$ cat src/rtl/wr_ptr_gray_full_if.sv
// Write-side pointer bus between the write client (master) and wr_ptr_gray_full (slave).
// Carries the write request, the synchronised read pointer, and the flags and level.
interface wr_ptr_gray_full_if #(
  parameter int unsigned pointer_width = 4
);
  logic                     winc;
  logic [pointer_width-1:0] wq2_rptr;
  logic [pointer_width-2:0] waddr;
  logic [pointer_width-1:0] gray_wptr;
  logic                     wfull;
  logic                     walmost_full;
  logic [pointer_width-1:0] wlevel;
  logic                     wovf;

  modport master (
    output winc,
    output wq2_rptr,
    input  waddr,
    input  gray_wptr,
    input  wfull,
    input  walmost_full,
    input  wlevel,
    input  wovf
  );

  modport slave (
    input  winc,
    input  wq2_rptr,
    output waddr,
    output gray_wptr,
    output wfull,
    output walmost_full,
    output wlevel,
    output wovf
  );
endinterface

$ cat src/rtl/wr_ptr_gray_full.sv
// Async-FIFO write pointer stage: binary/Gray write pointer, full, almost-full and level.
// Define FIFO_WOVF_EN to build the sticky overflow flag; otherwise wovf is tied low.
module wr_ptr_gray_full #(
  parameter int unsigned pointer_width = 4,
  parameter int unsigned AF_MARGIN     = 2
) (
  input logic               wclk,
  input logic               wrst_n,
  wr_ptr_gray_full_if.slave bus
);

  localparam int unsigned Depth = 2 ** (pointer_width - 1);
  localparam logic [pointer_width-1:0] AfThresh = pointer_width'(Depth - AF_MARGIN);

  logic [pointer_width-1:0] r_wbin;
  logic [pointer_width-1:0] r_gray_wptr;
  logic                     r_wfull;
  logic                     r_walmost_full;
  logic [pointer_width-1:0] r_wlevel;

  logic                     w_wacc;
  logic [pointer_width-1:0] w_wbin_next;
  logic [pointer_width-1:0] w_wgray_next;
  logic [pointer_width-1:0] w_rbin_sync;
  logic [pointer_width-1:0] w_full_ptr;
  logic [pointer_width-1:0] w_level_next;

  always_comb begin
    w_wacc       = bus.winc & ~r_wfull;
    w_wbin_next  = r_wbin + pointer_width'(w_wacc);
    w_wgray_next = (w_wbin_next >> 1) ^ w_wbin_next;
    // Gray-to-binary: each binary bit is the XOR of all Gray bits at or above it.
    for (int i = 0; i < int'(pointer_width); i++) begin
      w_rbin_sync[i] = ^(bus.wq2_rptr >> i);
    end
    // Full when the write pointer is one lap ahead: top two Gray bits inverted.
    w_full_ptr   = {~bus.wq2_rptr[pointer_width-1:pointer_width-2],
                    bus.wq2_rptr[pointer_width-3:0]};
    w_level_next = w_wbin_next - w_rbin_sync;
  end

  always_ff @(posedge wclk) begin
    if (!wrst_n) begin
      r_wbin         <= '0;
      r_gray_wptr    <= '0;
      r_wfull        <= 1'b0;
      r_walmost_full <= 1'b0;
      r_wlevel       <= '0;
    end else begin
      r_wbin         <= w_wbin_next;
      r_gray_wptr    <= w_wgray_next;
      r_wfull        <= (w_wgray_next == w_full_ptr);
      r_walmost_full <= (w_level_next >= AfThresh);
      r_wlevel       <= w_level_next;
    end
  end

`ifdef FIFO_WOVF_EN
  logic r_wovf;

  always_ff @(posedge wclk) begin
    if (!wrst_n) begin
      r_wovf <= 1'b0;
    end else begin
      r_wovf <= r_wovf | (bus.winc & r_wfull);
    end
  end

  assign bus.wovf = r_wovf;
`else
  assign bus.wovf = 1'b0;
`endif

  assign bus.waddr        = r_wbin[pointer_width-2:0];
  assign bus.gray_wptr    = r_gray_wptr;
  assign bus.wfull        = r_wfull;
  assign bus.walmost_full = r_walmost_full;
  assign bus.wlevel       = r_wlevel;

endmodule

$ cat src/flat_wrapper.sv
// flat-port wrapper written by rule: the top's interface ports become plain ports
module wr_ptr_gray_full_flat 
#(
  parameter int unsigned pointer_width = 4,
  parameter int unsigned AF_MARGIN     = 2
)
  (wclk, wrst_n, bus_winc, bus_wq2_rptr, bus_waddr, bus_gray_wptr, bus_wfull, bus_walmost_full, bus_wlevel, bus_wovf);
  wr_ptr_gray_full_if #(.pointer_width(pointer_width)) bus_i ();
  input logic wclk;
  input logic wrst_n;
  input wire logic [$bits(bus_i.winc)-1:0] bus_winc;
  input wire logic [$bits(bus_i.wq2_rptr)-1:0] bus_wq2_rptr;
  output wire logic [$bits(bus_i.waddr)-1:0] bus_waddr;
  output wire logic [$bits(bus_i.gray_wptr)-1:0] bus_gray_wptr;
  output wire logic [$bits(bus_i.wfull)-1:0] bus_wfull;
  output wire logic [$bits(bus_i.walmost_full)-1:0] bus_walmost_full;
  output wire logic [$bits(bus_i.wlevel)-1:0] bus_wlevel;
  output wire logic [$bits(bus_i.wovf)-1:0] bus_wovf;
  assign bus_i.winc = bus_winc;
  assign bus_i.wq2_rptr = bus_wq2_rptr;
  assign bus_waddr = bus_i.waddr;
  assign bus_gray_wptr = bus_i.gray_wptr;
  assign bus_wfull = bus_i.wfull;
  assign bus_walmost_full = bus_i.walmost_full;
  assign bus_wlevel = bus_i.wlevel;
  assign bus_wovf = bus_i.wovf;
  wr_ptr_gray_full #(.pointer_width(pointer_width), .AF_MARGIN(AF_MARGIN)) u_core (.wclk(wclk), .wrst_n(wrst_n), .bus(bus_i));
endmodule
$ cat config.mk
export PLATFORM = ihp-sg13g2
export DESIGN_NAME = wr_ptr_gray_full_flat
export DESIGN_NICKNAME = d
export VERILOG_FILES = /design/src/rtl/wr_ptr_gray_full_if.sv /design/src/rtl/wr_ptr_gray_full.sv /design/src/flat_wrapper.sv
export SDC_FILE = /design/constraint.sdc
export NUM_CORES = 1
export LEC_CHECK = 0
export ABC_AREA = 0
export BUFFER_PORTS_ARGS = -buffer_cell sg13g2_buf_2
export CAP_MARGIN = 20
export CORE_AREA = 20 20 83 86
export DETAILED_ROUTE_END_ITERATION = 16
export DIE_AREA = 0 0 103 106
export GPL_ROUTABILITY_DRIVEN = 0
export PLACE_DENSITY = 0.6
export SYNTH_ARGS = -nofsm -noshare
export SYNTH_HDL_FRONTEND = slang
export SYNTH_SLANG_ARGS = --single-unit
$ cat constraint.sdc
create_clock -name wclk -period 2.4 [get_ports wclk]
set_input_delay 0.48 -clock wclk [delete_from_list [all_inputs] [get_ports wclk]]
set_output_delay 0.48 -clock wclk [all_outputs]
set_load 0.01 [all_outputs]
$ cat ihp-sg13g2_excerpts/config.mk
# Excerpt of ihp-sg13g2/config.mk
# The design's config.mk overrides what is set with ?=.
export DONT_USE_CELLS += \
sg13g2_lgcp_1 \
sg13g2_sighold \
sg13g2_slgcp_1 \
sg13g2_dfrbp_2
export IO_PLACER_V ?= Metal2
export IO_PLACER_H ?= Metal3
export CORE_MARGIN ?= 17.5
export PLACE_DENSITY ?= 0.65
export MIN_ROUTING_LAYER    ?= Metal2
export MAX_ROUTING_LAYER    ?= Metal5
$ cat ihp-sg13g2_excerpts/tech.lef
# Excerpt of ihp-sg13g2/lef/sg13g2_tech.lef
LAYER Metal2
  TYPE ROUTING ;
  DIRECTION VERTICAL ;
  PITCH 0.48 ;
  WIDTH 0.20 ;
END Metal2
LAYER Metal3
  TYPE ROUTING ;
  DIRECTION HORIZONTAL ;
  PITCH 0.42 ;
  WIDTH 0.20 ;
END Metal3
LAYER Metal4
  TYPE ROUTING ;
  DIRECTION VERTICAL ;
  PITCH 0.48 ;
  WIDTH 0.20 ;
END Metal4
LAYER Metal5
  TYPE ROUTING ;
  DIRECTION HORIZONTAL ;
  PITCH 0.42 ;
  WIDTH 0.20 ;
END Metal5
# Excerpt of ihp-sg13g2/lef/sg13g2_stdcell.lef
SITE CoreSite
  CLASS CORE ;
  SIZE 0.48 BY 3.78 ;
END CoreSite
$ cat ihp-sg13g2_excerpts/setRC.tcl
# Excerpt of ihp-sg13g2/setRC.tcl
# kohm/um and pF/um, for estimates until the routed wires are extracted.
set_layer_rc -layer Metal2 -resistance 2.53519E-03 -capacitance 1.69121E-04
set_layer_rc -layer Metal3 -resistance 1.54329E-03 -capacitance 1.82832E-04
set_layer_rc -layer Metal4 -resistance 6.31424E-04 -capacitance 1.66454E-04
set_layer_rc -layer Metal5 -resistance 6.84051E-04 -capacitance 8.57431E-05
set_wire_rc -signal -resistance 2.07259E-03 -capacitance 1.73072E-04
set_wire_rc -clock -resistance 2.48603E-03 -capacitance 1.44812E-04
$ cat ihp-sg13g2_excerpts/cells.lib
/* An excerpt, not the whole library; the values are those that the flow read. It holds, for a
   selection of cell families, the type with the most instances after synthesis of the first run. It
   also covers part of the worst setup path after layout of the first run. Delay tables are given
   for some arcs of that path, cut to the rows and columns near its slews and loads. Of an arc's
   conditions, only those that set its delay on the path are kept. Other cells, attributes and
   tables are omitted. */
/* ihp-sg13g2/lib/sg13g2_stdcell_typ_1p20V_25C.lib */
library (sg13g2_stdcell_typ_1p20V_25C) {
  delay_model : table_lookup;
  capacitive_load_unit (1,pf);
  leakage_power_unit : "1pW";
  time_unit : "1ns";
  voltage_unit : "1V";
  nom_temperature : 25;
  nom_voltage : 1.2;
  operating_conditions (sg13g2_stdcell_typ_1p20V_25C) {
    process : 1;
    temperature : 25;
    voltage : 1.2;
  }
  lu_table_template (TIMING_DELAY_7x7ds1) {
    variable_1 : input_net_transition;
    variable_2 : total_output_net_capacitance;
  }
  cell (sg13g2_a21oi_1) {
    area : 9.072;
    cell_leakage_power : 114.477;
    pin (Y) {
      direction : "output";
      function : "!((A1*A2)+B1)";
    }
    pin (A1) {
      direction : "input";
      capacitance : 0.00301392;
      rise_capacitance : 0.00298592;
      fall_capacitance : 0.00304192;
    }
    pin (A2) {
      direction : "input";
      capacitance : 0.00304949;
      rise_capacitance : 0.00309582;
      fall_capacitance : 0.00300316;
    }
    pin (B1) {
      direction : "input";
      capacitance : 0.00287829;
      rise_capacitance : 0.0029488;
      fall_capacitance : 0.00280779;
    }
  }
  cell (sg13g2_a221oi_1) {
    area : 14.5152;
    pin (Y) {
      direction : "output";
      function : "!((A1*A2)+(B1*B2)+C1)";
      timing () {
        related_pin : "A2";
        timing_sense : negative_unate;
        timing_type : combinational;
        when : "(A1 * B1 * !B2 * !C1)";
        cell_rise (TIMING_DELAY_7x7ds1) {
          index_1 ("0.0186, 0.0966");
          index_2 ("0.001, 0.0234");
          values ( \
            "0.118621, 0.318279", \
            "0.148888, 0.349803" \
          );
        }
      }
    }
    pin (A1) {
      direction : "input";
      capacitance : 0.00296655;
      rise_capacitance : 0.00294125;
      fall_capacitance : 0.00299185;
    }
    pin (A2) {
      direction : "input";
      capacitance : 0.00300247;
      rise_capacitance : 0.00305076;
      fall_capacitance : 0.00295419;
    }
    pin (B1) {
      direction : "input";
      capacitance : 0.00292453;
      rise_capacitance : 0.00291621;
      fall_capacitance : 0.00293285;
    }
    pin (B2) {
      direction : "input";
      capacitance : 0.00302059;
      rise_capacitance : 0.00308525;
      fall_capacitance : 0.00295594;
    }
    pin (C1) {
      direction : "input";
      capacitance : 0.0028559;
      rise_capacitance : 0.00293337;
      fall_capacitance : 0.00277843;
    }
  }
  cell (sg13g2_dfrbpq_1) {
    area : 48.9888;
    cell_leakage_power : 510.516;
    pin (Q) {
      direction : "output";
      function : "IQ";
    }
    pin (CLK) {
      direction : "input";
      capacitance : 0.00276968;
      rise_capacitance : 0.00296935;
      fall_capacitance : 0.00253673;
    }
    pin (D) {
      direction : "input";
      capacitance : 0.00141962;
      rise_capacitance : 0.00140953;
      fall_capacitance : 0.00142972;
    }
    pin (RESET_B) {
      direction : "input";
      capacitance : 0.00508666;
      rise_capacitance : 0.00509659;
      fall_capacitance : 0.00507838;
    }
    ff (IQ,IQN) {
      clear : "RESET_B'";
      clocked_on : "CLK";
      next_state : "D";
    }
  }
  cell (sg13g2_nand3b_1) {
    area : 12.7008;
    pin (Y) {
      direction : "output";
      function : "!(!A_N*B*C)";
      timing () {
        related_pin : "B";
        timing_sense : negative_unate;
        timing_type : combinational;
        cell_fall (TIMING_DELAY_7x7ds1) {
          index_1 ("0.0186, 0.0966");
          index_2 ("0.0234, 0.039");
          values ( \
            "0.19242, 0.285745", \
            "0.225939, 0.319727" \
          );
        }
      }
    }
    pin (A_N) {
      direction : "input";
      capacitance : 0.00222256;
      rise_capacitance : 0.00225252;
      fall_capacitance : 0.00219259;
    }
    pin (B) {
      direction : "input";
      capacitance : 0.00297309;
      rise_capacitance : 0.00307879;
      fall_capacitance : 0.00286738;
    }
    pin (C) {
      direction : "input";
      capacitance : 0.00298984;
      rise_capacitance : 0.00311115;
      fall_capacitance : 0.00286853;
    }
  }
  cell (sg13g2_nor2_1) {
    area : 7.2576;
    cell_leakage_power : 82.9235;
    pin (Y) {
      direction : "output";
      function : "!(A+B)";
    }
    pin (A) {
      direction : "input";
      capacitance : 0.00304068;
      rise_capacitance : 0.00301218;
      fall_capacitance : 0.00306918;
    }
    pin (B) {
      direction : "input";
      capacitance : 0.00291906;
      rise_capacitance : 0.00299277;
      fall_capacitance : 0.00284534;
    }
  }
  cell (sg13g2_nor2_2) {
    area : 10.8864;
    pin (Y) {
      direction : "output";
      function : "!(A+B)";
      timing () {
        related_pin : "B";
        timing_sense : negative_unate;
        timing_type : combinational;
        cell_rise (TIMING_DELAY_7x7ds1) {
          index_1 ("0.174, 0.3294");
          index_2 ("0.039, 0.0648");
          values ( \
            "0.212425, 0.289809", \
            "0.266687, 0.354271" \
          );
        }
      }
    }
    pin (A) {
      direction : "input";
      capacitance : 0.00580332;
      rise_capacitance : 0.0057576;
      fall_capacitance : 0.00584904;
    }
    pin (B) {
      direction : "input";
      capacitance : 0.00560432;
      rise_capacitance : 0.00575112;
      fall_capacitance : 0.00545751;
    }
  }
  cell (sg13g2_o21ai_1) {
    area : 9.072;
    cell_leakage_power : 126.64;
    pin (Y) {
      direction : "output";
      function : "!((A1+A2)*B1)";
    }
    pin (A1) {
      direction : "input";
      capacitance : 0.00337155;
      rise_capacitance : 0.00346418;
      fall_capacitance : 0.00327892;
    }
    pin (A2) {
      direction : "input";
      capacitance : 0.0033406;
      rise_capacitance : 0.00352754;
      fall_capacitance : 0.00315366;
    }
    pin (B1) {
      direction : "input";
      capacitance : 0.00320963;
      rise_capacitance : 0.00329962;
      fall_capacitance : 0.00311964;
    }
  }
  cell (sg13g2_xnor2_1) {
    area : 14.5152;
    cell_leakage_power : 194.767;
    pin (Y) {
      direction : "output";
      function : "!(A^B)";
    }
    pin (A) {
      direction : "input";
      capacitance : 0.00562179;
      rise_capacitance : 0.00565498;
      fall_capacitance : 0.0055886;
    }
    pin (B) {
      direction : "input";
      capacitance : 0.00508831;
      rise_capacitance : 0.00510961;
      fall_capacitance : 0.00506701;
    }
  }
  cell (sg13g2_xor2_1) {
    area : 14.5152;
    pin (X) {
      direction : "output";
      function : "(A^B)";
      timing () {
        related_pin : "B";
        timing_sense : positive_unate;
        timing_type : combinational;
        when : "!A";
        cell_rise (TIMING_DELAY_7x7ds1) {
          index_1 ("0.174, 0.3294");
          index_2 ("0.001, 0.0234");
          values ( \
            "0.127468, 0.258204", \
            "0.158904, 0.289961" \
          );
        }
      }
    }
    pin (A) {
      direction : "input";
      capacitance : 0.00574527;
      rise_capacitance : 0.00581365;
      fall_capacitance : 0.00567688;
    }
    pin (B) {
      direction : "input";
      capacitance : 0.00513561;
      rise_capacitance : 0.00521677;
      fall_capacitance : 0.00505445;
    }
  }
}
Cells and area after synthesis of the first run, for the excerpt's cell types
instances and area
  cell type                      count  total area (µm²)
  nor2_1                         16     116.1
  xnor2_1                        14     203.2
  dfrbpq_1                       13     636.9
  a21oi_1                        6      54.4
  o21ai_1                        6      54.4
  xor2_1                         5      72.6
  nand3b_1                       2      25.4
  a221oi_1                       1      14.5
  nor2_2                         1      10.9
  types not in the excerpt (18)  46     460.8
  all cells                      110    1649.2

Cell delays on the worst setup path of the routed design of the first run
Extracted parasitics: loads include the wires, and delays are computed at the effective capacitance, not at the whole load.

launch
  path type = input -> register
  arrival at the input port = 0.4800 ns

arc by arc
  cell type  arc      edge in and out  input wire delay (ns)  input slew (ns)  fanout  output load (pF)  arc delay (ns)  output arrival (ns)
  buf_2      A -> X   rise -> rise     0.0000                 0.0001           3       0.0138            0.0666          0.5466
  nand3b_1   B -> Y   rise -> fall     0.0002                 0.0378           5       0.0238            0.2027          0.7496
  nor2_2     B -> Y   fall -> rise     0.0002                 0.2147           7       0.0402            0.2298          0.9796
  xor2_1     B -> X   rise -> rise     0.0008                 0.2007           3       0.0115            0.1941          1.1746
  a21oi_1    A2 -> Y  rise -> fall     0.0001                 0.1256           1       0.0039            0.0936          1.2683
  a221oi_1   A2 -> Y  fall -> rise     0.0000                 0.0539           1       0.0070            0.1859          1.4542
  xnor2_1    A -> Y   rise -> rise     0.0000                 0.1668           2       0.0067            0.1408          1.5950
  a21o_1     A2 -> X  rise -> rise     0.0000                 0.0950           1       0.0023            0.1213          1.7164

at the end point
  arrival = 1.7164 ns
  data required time = 2.4586 ns
  slack = 0.7423 ns

==> results.md, run 1 <==
Yosys:
- The synthesized area is 1650 µm².
- Summing the sequential cell areas from Yosys gives 38.6% of the chip area.
- The average instance area after synthesis is 15.0 µm².
- The synthesis warning total is 1.
- In this run, synthesis produced a sequential element count of 13.
- The flip-flop cell with the highest count after synthesis is dfrbpq_1.
- Synthesis produced 110 cells.
- The distinct cell type count after synthesis is 27.

Finish:
- The multi-input combinational cells in the finished layout cover a total of 905 µm².
- The sequential cell area in the final layout is 637 µm².
- The synthesis-to-layout area growth is 15.6%.
- The final net count is 153.
- Measured on the finished design, the core utilization comes to 50.5%.
- The number of fill cells is 238.
- Cells with a size suffix above 1 make up 16.6% of the layout.
- The repair_antennas step left the layout with diodes totalling 0.

Worst hold path:
- The startpoint of the worst hold path is u_core.r_wbin[2].
- The end point of the most critical hold path is u_core.r_wbin[2].
- In this run the worst hold path is classified as reg2reg.
- The cell depth of the worst min-delay path is 2.

Floorplanning:
- 21 I/O pins were placed.
- In this run the core area contains 16 standard-cell rows.
- The die area is 10900 µm².
- The die is 103 µm wide.
- The number of tap instances is 0.
- The area of the core region is 3770 µm².
- The chip height is 106 µm.
- The initial standard-cell utilization of the core is 43.7%.

Clocking:
- The clock drives 13 sinks.
- The deepest clock path buffer count is 2.
- The clock transition at the register clock pins on the worst setup and hold paths after CTS is 0.08 ns.
- The quantity of gates resized following cts is 0.
- After clock tree synthesis, the flow added hold-fix buffers numbering 0.
- The clock root buffer is buf_2.
- The number of buffers created by CTS is 3.
- After clock tree synthesis, the setup repair step added 0 buffers.
- The depth of the CTS H-tree is 1.
- Clock latency on the worst-skew pair, taken at its later pin, is 0.17 ns.
- TritonCTS built the clock tree.

Placement:
- The half-perimeter wire length of the detailed placement result is 2.34 mm.
- Port buffering added 19 buffers.
- Timing analysis after detailed placement gives a worst setup slack of 0.565 ns.

Pwr:
- The share of power burned in combinational logic is 22.4%.
- In this run the power spent charging and discharging nets is 111 µW.
- The leakage power of the design is 0.122 µW.
- In this run the power density over the cells is 266 nW/µm².
- The worst-case IR drop observed on VDD is 1440 µV.
- Per report_power, the sequential group accounts for 63.6% of the total.
- In this run, the clock network consumes 14.0% of the power.
- In this run switching power makes up 21.9% of total power.
- Internal power comes to 396 µW.

Detailed routing:
- In the routed layout, each cell is associated on average with a via count of 5.31.
- The number of optimization iterations in the first detailed-route pass is 4.
- Dividing the detail-routed wire length by the instance count gives 19.9 µm.
- Once detail routing completed, the nets flagged for antenna violations numbered 0.
- The routed layout has 770 vias.
- The total routed wirelength is 2.89 mm.
- After detailed routing, the number of remaining DRC violations is 0.
- The DRC marker count from the first detailed-route iteration is 39.

STA:
- The final setup violation count is 0.
- The worst hold slack is 0.409 ns.
- For the final routed database, the setup TNS stands at 0 ns.
- The slew at the pin closest to its max-slew limit is 0.324 ns.
- The final worst setup slack is 0.742 ns.
- The part of the cycle the worst path needs is 69.1%.
- Setup repair after global routing left no endpoint under its margin.
- The headroom to the max-slew limit is 87.1%.
- The number of hold-slack violations in the final timing report is 0.
- The max-slew violation count came to 0.
- Timing would allow up to 603 MHz.
- The shortest clock period the worst path allows after layout is 1.66 ns.
- For the final database, setup skew stands at 0.00858 ns.
- The number of max-fanout violations in the final report is 0.

Setup path:
- At the worst endpoint, the required time is 2.46 ns.
- The biggest fanout along the worst timing path is 7.
- STA classifies the critical path endpoint as a flip-flop.
- The critical path goes through buf_2 > nand3b_1 > nor2_2 > xor2_1 > a21oi_1 > a221oi_1 > xnor2_1 > a21o_1.
- Measured in cells, the most critical reg-to-reg path has a length of 7.
- The arrival time of data at the critical path endpoint is 1.72 ns.
- For this run, the slowest stage of the critical path takes 0.23 ns.
- On the critical path, the stage with the largest delay is an instance of nor2_2.
- The critical path in this run is classified as in2reg.
- In this run the critical register-to-register path is launched from u_core.bus.wfull.
- The setup check on the worst reg-to-reg path leaves a slack of 0.86 ns.
- The worst register-to-register path ends at u_core.bus.walmost_full.
- STA classifies the critical path startpoint as an input port.

Global routing:
- The number of global-route vias before repair is 789.
- The pin count of the biggest net entering global routing is 9.
- The initial antenna violation count is 0.
- Summed over all layers, the global routing overflow is 0.
- The wire length of the first global-routing pass is 4.74 mm.
- The global routing usage summed across all routing layers is 3.95%.

Status:
- The run finished with clean final reports.

Run:
- The number of maximum-capacitance constraint violations is 0.
[registers in the layout, indices dropped and copies added (netlist names)]
name                     cells
u_core.bus.walmost_full      1
u_core.bus.wfull             1
u_core.r_wbin                3
u_core.bus.gray_wptr         4
u_core.bus.wlevel            4
[worst max-delay path: cells and delay by family]
| kind | cells | cell delay (ns) |
|---|---|---|
| AOI/OAI and AO/OA | 3 | 0.40 |
| xor gates and xnor gates | 2 | 0.33 |
| and+or+nand+nor | 2 | 0.43 |
| buffers and inverters | 1 | 0.07 |
[layout by cell type, fill, tap and decap left out]
| cell | Yosys | routed |
|---|---|---|
| a21o_1 | 3 | 3 |
| a21oi_1 | 6 | 6 |
| a221oi_1 | 1 | 1 |
| a22oi_1 | 2 | 2 |
| and2_1 | 4 | 4 |
| and3_1 | 3 | 3 |
| buf_1 | 2 | 5 |
| buf_2 | 1 | 22 |
| dfrbpq_1 | 13 | 13 |
| inv_1 | 4 | 5 |
| mux2_1 | 1 | 1 |
| mux2_2 | 1 | 1 |
| nand2_1 | 6 | 6 |
| nand2b_1 | 3 | 3 |
| nand3_1 | 2 | 2 |
| nand3b_1 | 2 | 2 |
| nand4_1 | 1 | 1 |
| nor2_1 | 16 | 16 |
| nor2_2 | 1 | 1 |
| nor2b_1 | 4 | 4 |
| nor3_1 | 5 | 5 |
| o21ai_1 | 6 | 6 |
| tiehi | 1 | 13 |
| tielo | 1 | 1 |
| xnor2_1 | 14 | 14 |
| xor2_1 | 5 | 5 |
[synthesized netlist by cell type (2+ instances only)]
cell       n  area share (%)
a21o_1     3             2.3
a21oi_1    6             3.3
a22oi_1    2             1.3
and2_1     4             2.2
and3_1     3             2.3
buf_1      2            0.88
buf_8      2             2.9
dfrbpq_1  13              39
inv_1      4             1.3
nand2_1    6             2.6
nand2b_1   3             1.7
nand3_1    2             1.1
nand3b_1   2             1.5
nor2_1    16             7.0
nor2b_1    4             2.2
nor3_1     5             2.8
o21ai_1    6             3.3
xnor2_1   14              12
xor2_1     5             4.4
[layout make-up]
class / instances / share of cell area [%]
multi-input combinational: 86 / 47.5
tie: 14 / 5.33
clock inverter: 1 / 0.285
inverter: 4 / 1.14
timing repair buffer: 24 / 10.9
sequential: 13 / 33.4
clock buffer: 3 / 1.43
[cells by family (layout without fill, tap and decap cells)]
group,after synthesis,in the layout,share of synthesized area (%)
other,2,14,0.880
XOR/XNOR,19,19,16.7
buffers and inverters,9,32,5.61
AO/OA/AOI/OAI,18,18,11.1
AND/OR/NAND/NOR,47,47,24.8
flip-flops,13,13,38.6
multiplexers,2,2,2.31
[metrics by stage]
stage	cells	total power (µW)	cell area [µm²]
after floorplan	122	413	1740
after global placement	141	443	1870
after detailed placement	141	443	1870
after CTS	145	512	1910
after global routing	145	535	1910
final	145	508	1910
[worst max-delay path by stage]
| stage | slack (ns) | from | endpoint | cells after the start |
|---|---|---|---|---|
| final | 0.74 | bus_winc | u_core.bus.walmost_full | 8 |
| after floorplan | 0.79 | bus_winc | u_core.bus.walmost_full | 7 |
| after CTS | 0.74 | bus_winc | u_core.bus.walmost_full | 8 |
| after global routing | 0.66 | bus_winc | u_core.bus.walmost_full | 8 |
| after detailed placement | 0.56 | bus_winc | u_core.bus.walmost_full | 8 |
| after global placement | 0.63 | bus_wq2_rptr[3] | u_core.bus.walmost_full | 8 |
[routing by layer]
metal	track usage [%]	up-vias	routed length, µm
Metal3	5.66	6	1230
Metal5	0	-	0
Metal4	0	0	21
Metal1	-	428	-
Metal2	10.9	336	1640
[power groups by stage]
stage | clock [µW] | sequential [µW] | combinational [µW]
finish | 70.9 | 323 | 114
global route | 84.9 | 323 | 127
CTS | 75.1 | 322 | 114
detailed placement | 0 | 329 | 114
global placement | 0 | 329 | 113
floorplan | 0 | 333 | 79.1
Note: power is estimated with default switching activity, not from simulation.
==> run 2, diff against run 1 <==
Clock period 2.4 ns to 1.7 ns, I/O delays scaled along.
==> results.md, run 2 (synthesis results as in run 1) <==
STA:
- The part of the cycle the worst path needs is 83.9%.
- The setup skew after layout is 0.0121 ns.
- The number of max-fanout violations in the final report was 0.
- The max-slew violation count is 0.
- Headroom to the max-slew limit came out at 88.7%.
- The slew at the pin closest to its max-slew limit is 0.282 ns.
- Setup repair after global routing left no endpoint under its margin.
- The final worst setup slack is 0.273 ns.
- The shortest clock period the worst path allows after layout is 1.43 ns.
- Hold is met by 0.337 ns.
- Static timing analysis puts the maximum clock frequency at 701 MHz.
- For the final routed database, the setup TNS stands at 0 ns.
- The number of hold-slack violations in the final timing report was 0.
- Setup violations remaining at the end of the flow were counted as 0.

Setup path:
- The data required time of the critical path is 1.77 ns.
- The worst setup path is of the in2reg kind.
- The origin of the worst setup path is bus_wq2_rptr[3].
- The arrival time of data at the critical path endpoint is 1.50 ns.
- The nature of the critical path endpoint is a flip-flop.
- In this run the worst path has a maximum fanout of 7.
- The worst register-to-register path begins at u_core.bus.wfull.
- STA classifies the critical path startpoint as an input port.

Detailed routing:
- The detail-routed via count per cell is 5.09.
- After the first detailed-routing iteration, the DRC count stood at 52.
- The total routed wirelength is 3.01 mm.
- The number of optimization iterations in the first detailed-route pass is 4.
- The post-detailed-route wirelength per cell is 20.4 µm.
- Summing over every cut layer, the via total after detailed routing is 753.
- The residual DRC count is 0.
- In this run the remaining antenna-violating nets after routing total 0.

Finish:
- The number of fill cells is 243.
- The synthesis-to-layout area growth is 16.9%.
- The design area is 1930 µm².
- Leaving out fill and tap cells, the most frequent cells in the layout are buf_2 (22), nor2_1 (16), xnor2_1 (14).
- At the end of the flow, the number of nets in the layout was 156.
- The final cell utilization of the core is 51.1%.
- The library cell used most frequently in the layout, excluding fill and tap cells, is buf_2.
- The number of diodes is 0.
- The fraction of final layout cells with drive strength greater than 1 is 16.2%.

Worst hold path:
- The startpoint of the worst hold path is wrst_n.
- The path type of the worst min-delay path is in2reg.

Global routing:
- The wire length of the first global-routing pass is 4.92 mm.
- Entering global routing, the biggest net connects 9 pins.
- The number of global-route vias before repair is 806.
- Global routing used 4.13% of the available tracks.
- The initial antenna violation count is 0.
- The leftover overflow at the end of global routing is 0.

Clocking:
- The number of buffers created by CTS is 3.
- Clock-pin slew was measured on the worst setup and hold paths at 0.08 ns.
- The quantity of gates resized following cts is 0.
- The number of sinks handled by clock tree synthesis is 13.
- The number of buffers inserted by hold repair at cts is 0.
- The CTS tree is done.
- The depth of the CTS H-tree is 1.
- Counting along the longest clock path gives a buffer depth of 2.
- Once the clock tree was built, the setup fixing pass inserted 0 buffers.
- The clock insertion delay at the later pin of the skew report is 0.18 ns.
- The tree is rooted in a buf_2.

Status:
- The run finished with clean final reports.

Floorplanning:
- The total I/O pin count is 21.
- The initialized floorplan defines 16 standard-cell rows.
- The initial standard-cell utilization of the core is 43.7%.
- The floorplan step defined a die boundary enclosing 10900 µm².
- The number of tap instances is 0.
- In this run the standard cell core region covers 3770 µm².
- The die extent in x is 103 µm.
- The chip height is 106 µm.

Pwr:
- In this run the power density over the cells is 373 nW/µm².
- The worst ir drop on vdd is 1870 µV.
- The leakage power of the design is 0.119 µW.

Placement:
- The cell area after placement is 1900 µm².
- The count of input and output buffers is 19.
- Prior to clock tree synthesis, the placed netlist has a worst setup slack of 0.107 ns.
- The HPWL after detailed placement is 2.43 mm.

Run:
- The number of maximum-capacitance constraint violations is 0.
[run 2: final cells by class]
cell class              count  area, µm²  area share (%)
multi-input cells          86        905            46.9
flip-flops and latches     13        637            33.0
repair buffers             27        230            11.9
tie cells                  14        102            5.27
clock buffers               3       27.2            1.41
inverters                   4       21.8            1.13
clock inverters             1       5.44           0.282
[run 2: critical path, cell delays in order]
cell and delay (ns):
buf_2 0.09, xor2_1 0.27, xor2_1 0.24, a21oi_1 0.11
a22oi_1 0.11, xnor2_1 0.12, and3_1 0.15, a21o_1 0.08
[run 2: path summary, 6_finish.rpt]
check	to	slack [ns]	cells past startpoint
worst max-delay path	u_core.bus.walmost_full	0.27	8
worst min-delay path	u_core.bus.wlevel[1]	0.34	2
worst max register to register	u_core.bus.walmost_full	0.33	8
worst min register to register	u_core.bus.gray_wptr[2]	0.41	2
[run 2: per-layer routing]
layer | up-vias | wire length [µm] | track usage (%)
Metal5 | - | 0 | 0
Metal4 | 0 | 65 | 0
Metal2 | 312 | 1740 | 11.4
Metal1 | 432 | - | -
Metal3 | 9 | 1200 | 5.92
[run 2: power breakdown]
group	internal, µW	total (µW)	switching, µW
Combinational	75.1	160	85.0
Sequential	448	457	8.57
Clock	37.4	102	64.4
[run 2: metrics by stage]
stage	total power, µW	std cells
2_1_floorplan	582	122
3_3_place_gp	625	144
3_5_place_dp	628	144
4_1_cts	728	148
5_1_grt	757	148
6_report	719	148
==> run 3, diff against run 2 <==
Clock period 1.7 ns to 1.45 ns, I/O delays scaled along.
==> results.md, run 3 (synthesis results as in run 1) <==
Worst hold path:
- The startpoint identified for the worst hold timing path is wrst_n.
- The path with the worst hold slack has its endpoint at u_core.bus.wlevel[2].
- Along the worst hold path, the cell count comes to 2.
- In this run the worst hold path is classified as in2reg.

Floorplanning:
- The region available for standard cell placement spans 3770 µm².
- The total I/O pin count is 21.
- The chip height is 106 µm.
- In this run the horizontal extent of the chip is 103 µm.
- Once the floorplan was initialized, standard cells occupied 43.7% of the core.
- The floorplan has 16 rows.
- The design received a total of 0 well taps at floorplan.
- The die area is 10900 µm².

Detailed routing:
- Summed over all nets, wire length on Metal4 after detailed routing comes to 129 µm.
- The first routing iteration left 53 violations.
- Summing over every cut layer, the via total after detailed routing is 846.
- After detailed routing, the total wire length is 3.24 mm.
- For this run, design rule violations remaining after detail routing come to 0.
- The amount of wire on Metal3 after detailed routing is 1.32 mm.
- The number of optimization iterations in the first detailed-route pass is 4.
- The post-detailed-route wirelength per cell is 20.6 µm.
- The detail-routed via count per cell is 5.39.
- The detail route stage leaves a number of antenna-violating nets equal to 0.
- The total routed wire length on the Metal2 layer is 1.79 mm.

Clocking:
- At the later pin of the worst-skew pair, clock insertion delay measures 0.19 ns.
- Buffers inserted during clock tree synthesis total 3.
- The depth of the CTS H-tree is 1.
- The root buffer cell chosen for the clock tree is buf_2.
- For this design, the CTS-stage hold fixing added 0 buffers.
- After clock tree synthesis, the clock-pin slew on the worst setup and hold paths is 0.07 ns.
- Counting every sink on the clock net gives 13.
- The longest clock path from root to sink contains 2 buffers.
- The CTS tree is done.

Global routing:
- The number of global-route vias before repair is 818.
- The initial antenna violation count was 0.
- Across every metal layer, demand over resource in global routing totals 4.28%.
- Global routing finished with a remaining overflow of 0.
- Entering global routing, the biggest net connects 9 pins.
- The wire length of the first global-routing pass is 5.13 mm.

STA:
- Clock skew on the completed layout was measured at 0.0122 ns.
- Dividing the final minimum period by the clock period gives 90.8%.
- The slew at the pin closest to its max-slew limit is 0.215 ns.
- The max-slew violation count is 0.
- Setup repair after global routing left no endpoint under its margin.
- The headroom to the max-slew limit is 91.4%.
- Setup violations remaining at the end of the flow were counted as 0.
- Derived from the worst setup path, the maximum achievable clock frequency is 759 MHz.
- The number of max-fanout violations in the final report is 0.
- In the final timing run, aggregate negative setup slack is 0 ns.
- The number of hold-slack violations in the final timing report is 0.
- The routed design could run at a clock period as short as 1.32 ns.

Setup path:
- Setup slack on the worst reg-to-reg path comes out at 0.13 ns.
- The nature of the critical path endpoint is a flip-flop.
- The class of the most critical setup path is reg2reg.
- The type of element launching the critical path is a flip-flop.
- Of all nets on the critical path, the largest fanout is 4.
- At the worst endpoint, the arrival time is 1.38 ns.
- The worst-case reg-to-reg path depth is 7.
- At the worst endpoint, the required time is 1.52 ns.
- The source of the worst register-to-register timing path is u_core.bus.wfull.
- The capturing point of the worst reg2reg path is u_core.bus.wlevel[3].

Pwr:
- The total power divided by cell area is 432 nW/µm².
- Across the VDD grid, the largest voltage drop is 1960 µV.
- The total design power is 865 µW.
- The leakage power of the design is 0.119 µW.

Finish:
- At the end of the flow, the number of nets in the layout was 165.
- Cells with a size suffix above 1 make up 16.6% of the layout.
- The repair_antennas step left the layout with diodes totalling 0.
- In the layout the commonest cells are buf_2 (22), nor2_1 (16), buf_1 (16).
- The design area is 2000 µm².
- The area growth from synthesis to layout is 21.5%.
- The library cell used most frequently in the layout, excluding fill and tap cells, is buf_2.

Placement:
- The count of buffers added on input and output ports is 19.
- The cell area after placement is 1970 µm².
- The HPWL after detailed placement is 2.65 mm.

Status:
- The flow ran to the end, and the final reports show no timing, DRC or antenna violations.

Run:
- Max-cap violations in this run came to 0.
## run 3: cell count changes in the layout (fill, tap and decap cells not counted), sizes merged
| cell | before | now |
|---|---|---|
| buf | 30 | 39 |
## run 3: metal layers
layer,vias to the layer above,track usage [%],share of wire [%]
Metal1,451,-,-
Metal2,362,12.3,55
Metal3,33,5.79,41
Metal4,0,0,4.0
Metal5,-,0,0
## run 3: what timing repair did
item,in CTS,in global routing
setup endpoints to repair,0,1
setup buffers,0,0
resized for setup,0,1
## run 3: cell type report
| class | instances | area [µm²] |
|---|---|---|
| Multi-Input combinational cell | 86 | 905 |
| Clock buffer | 3 | 27.2 |
| Fill cell | 223 | 1770 |
| Clock inverter | 1 | 5.44 |
| Inverter | 4 | 21.8 |
| Sequential cell | 13 | 639 |
| Timing Repair Buffer | 36 | 303 |
| Tie cell | 14 | 102 |
## run 3: worst max-delay path: stages (launching register included)
cell	delay [ns]
dfrbpq_1	0.23
nand3b_1	0.16
nor2_2	0.10
xor2_1	0.17
a21oi_1	0.10
a221oi_1	0.20
xnor2_1	0.15
and2_1	0.11
## run 3: worst max-delay path by stage
| stage | startpoint | to |
|---|---|---|
| after floorplan | u_core.r_wbin[0] | u_core.bus.walmost_full |
| after detailed placement | bus_wq2_rptr[2] | u_core.bus.walmost_full |
| after global routing | u_core.bus.wfull | u_core.bus.walmost_full |
| after CTS | u_core.bus.wfull | u_core.bus.wlevel[3] |
| final | u_core.bus.wfull | u_core.bus.wlevel[3] |
| after global placement | bus_winc | u_core.bus.walmost_full |
## run 3: power breakdown
group	switching [µW]	internal, µW
Clock	83.0	44.0
Combinational	107	97.2
Sequential	9.27	525
## run 3: per-stage QoR
stage	instances	hold WS, ns	utilization, %	setup slack (ns)
after detailed placement	153	0.413	52.2	0.00307
after CTS	157	0.283	53.0	0.126
after floorplan	122	0.377	-	0.00296
after global placement	153	0.390	52.2	-0.0329
final	157	0.292	53.1	0.133
after global routing	157	0.282	53.1	0.0000292
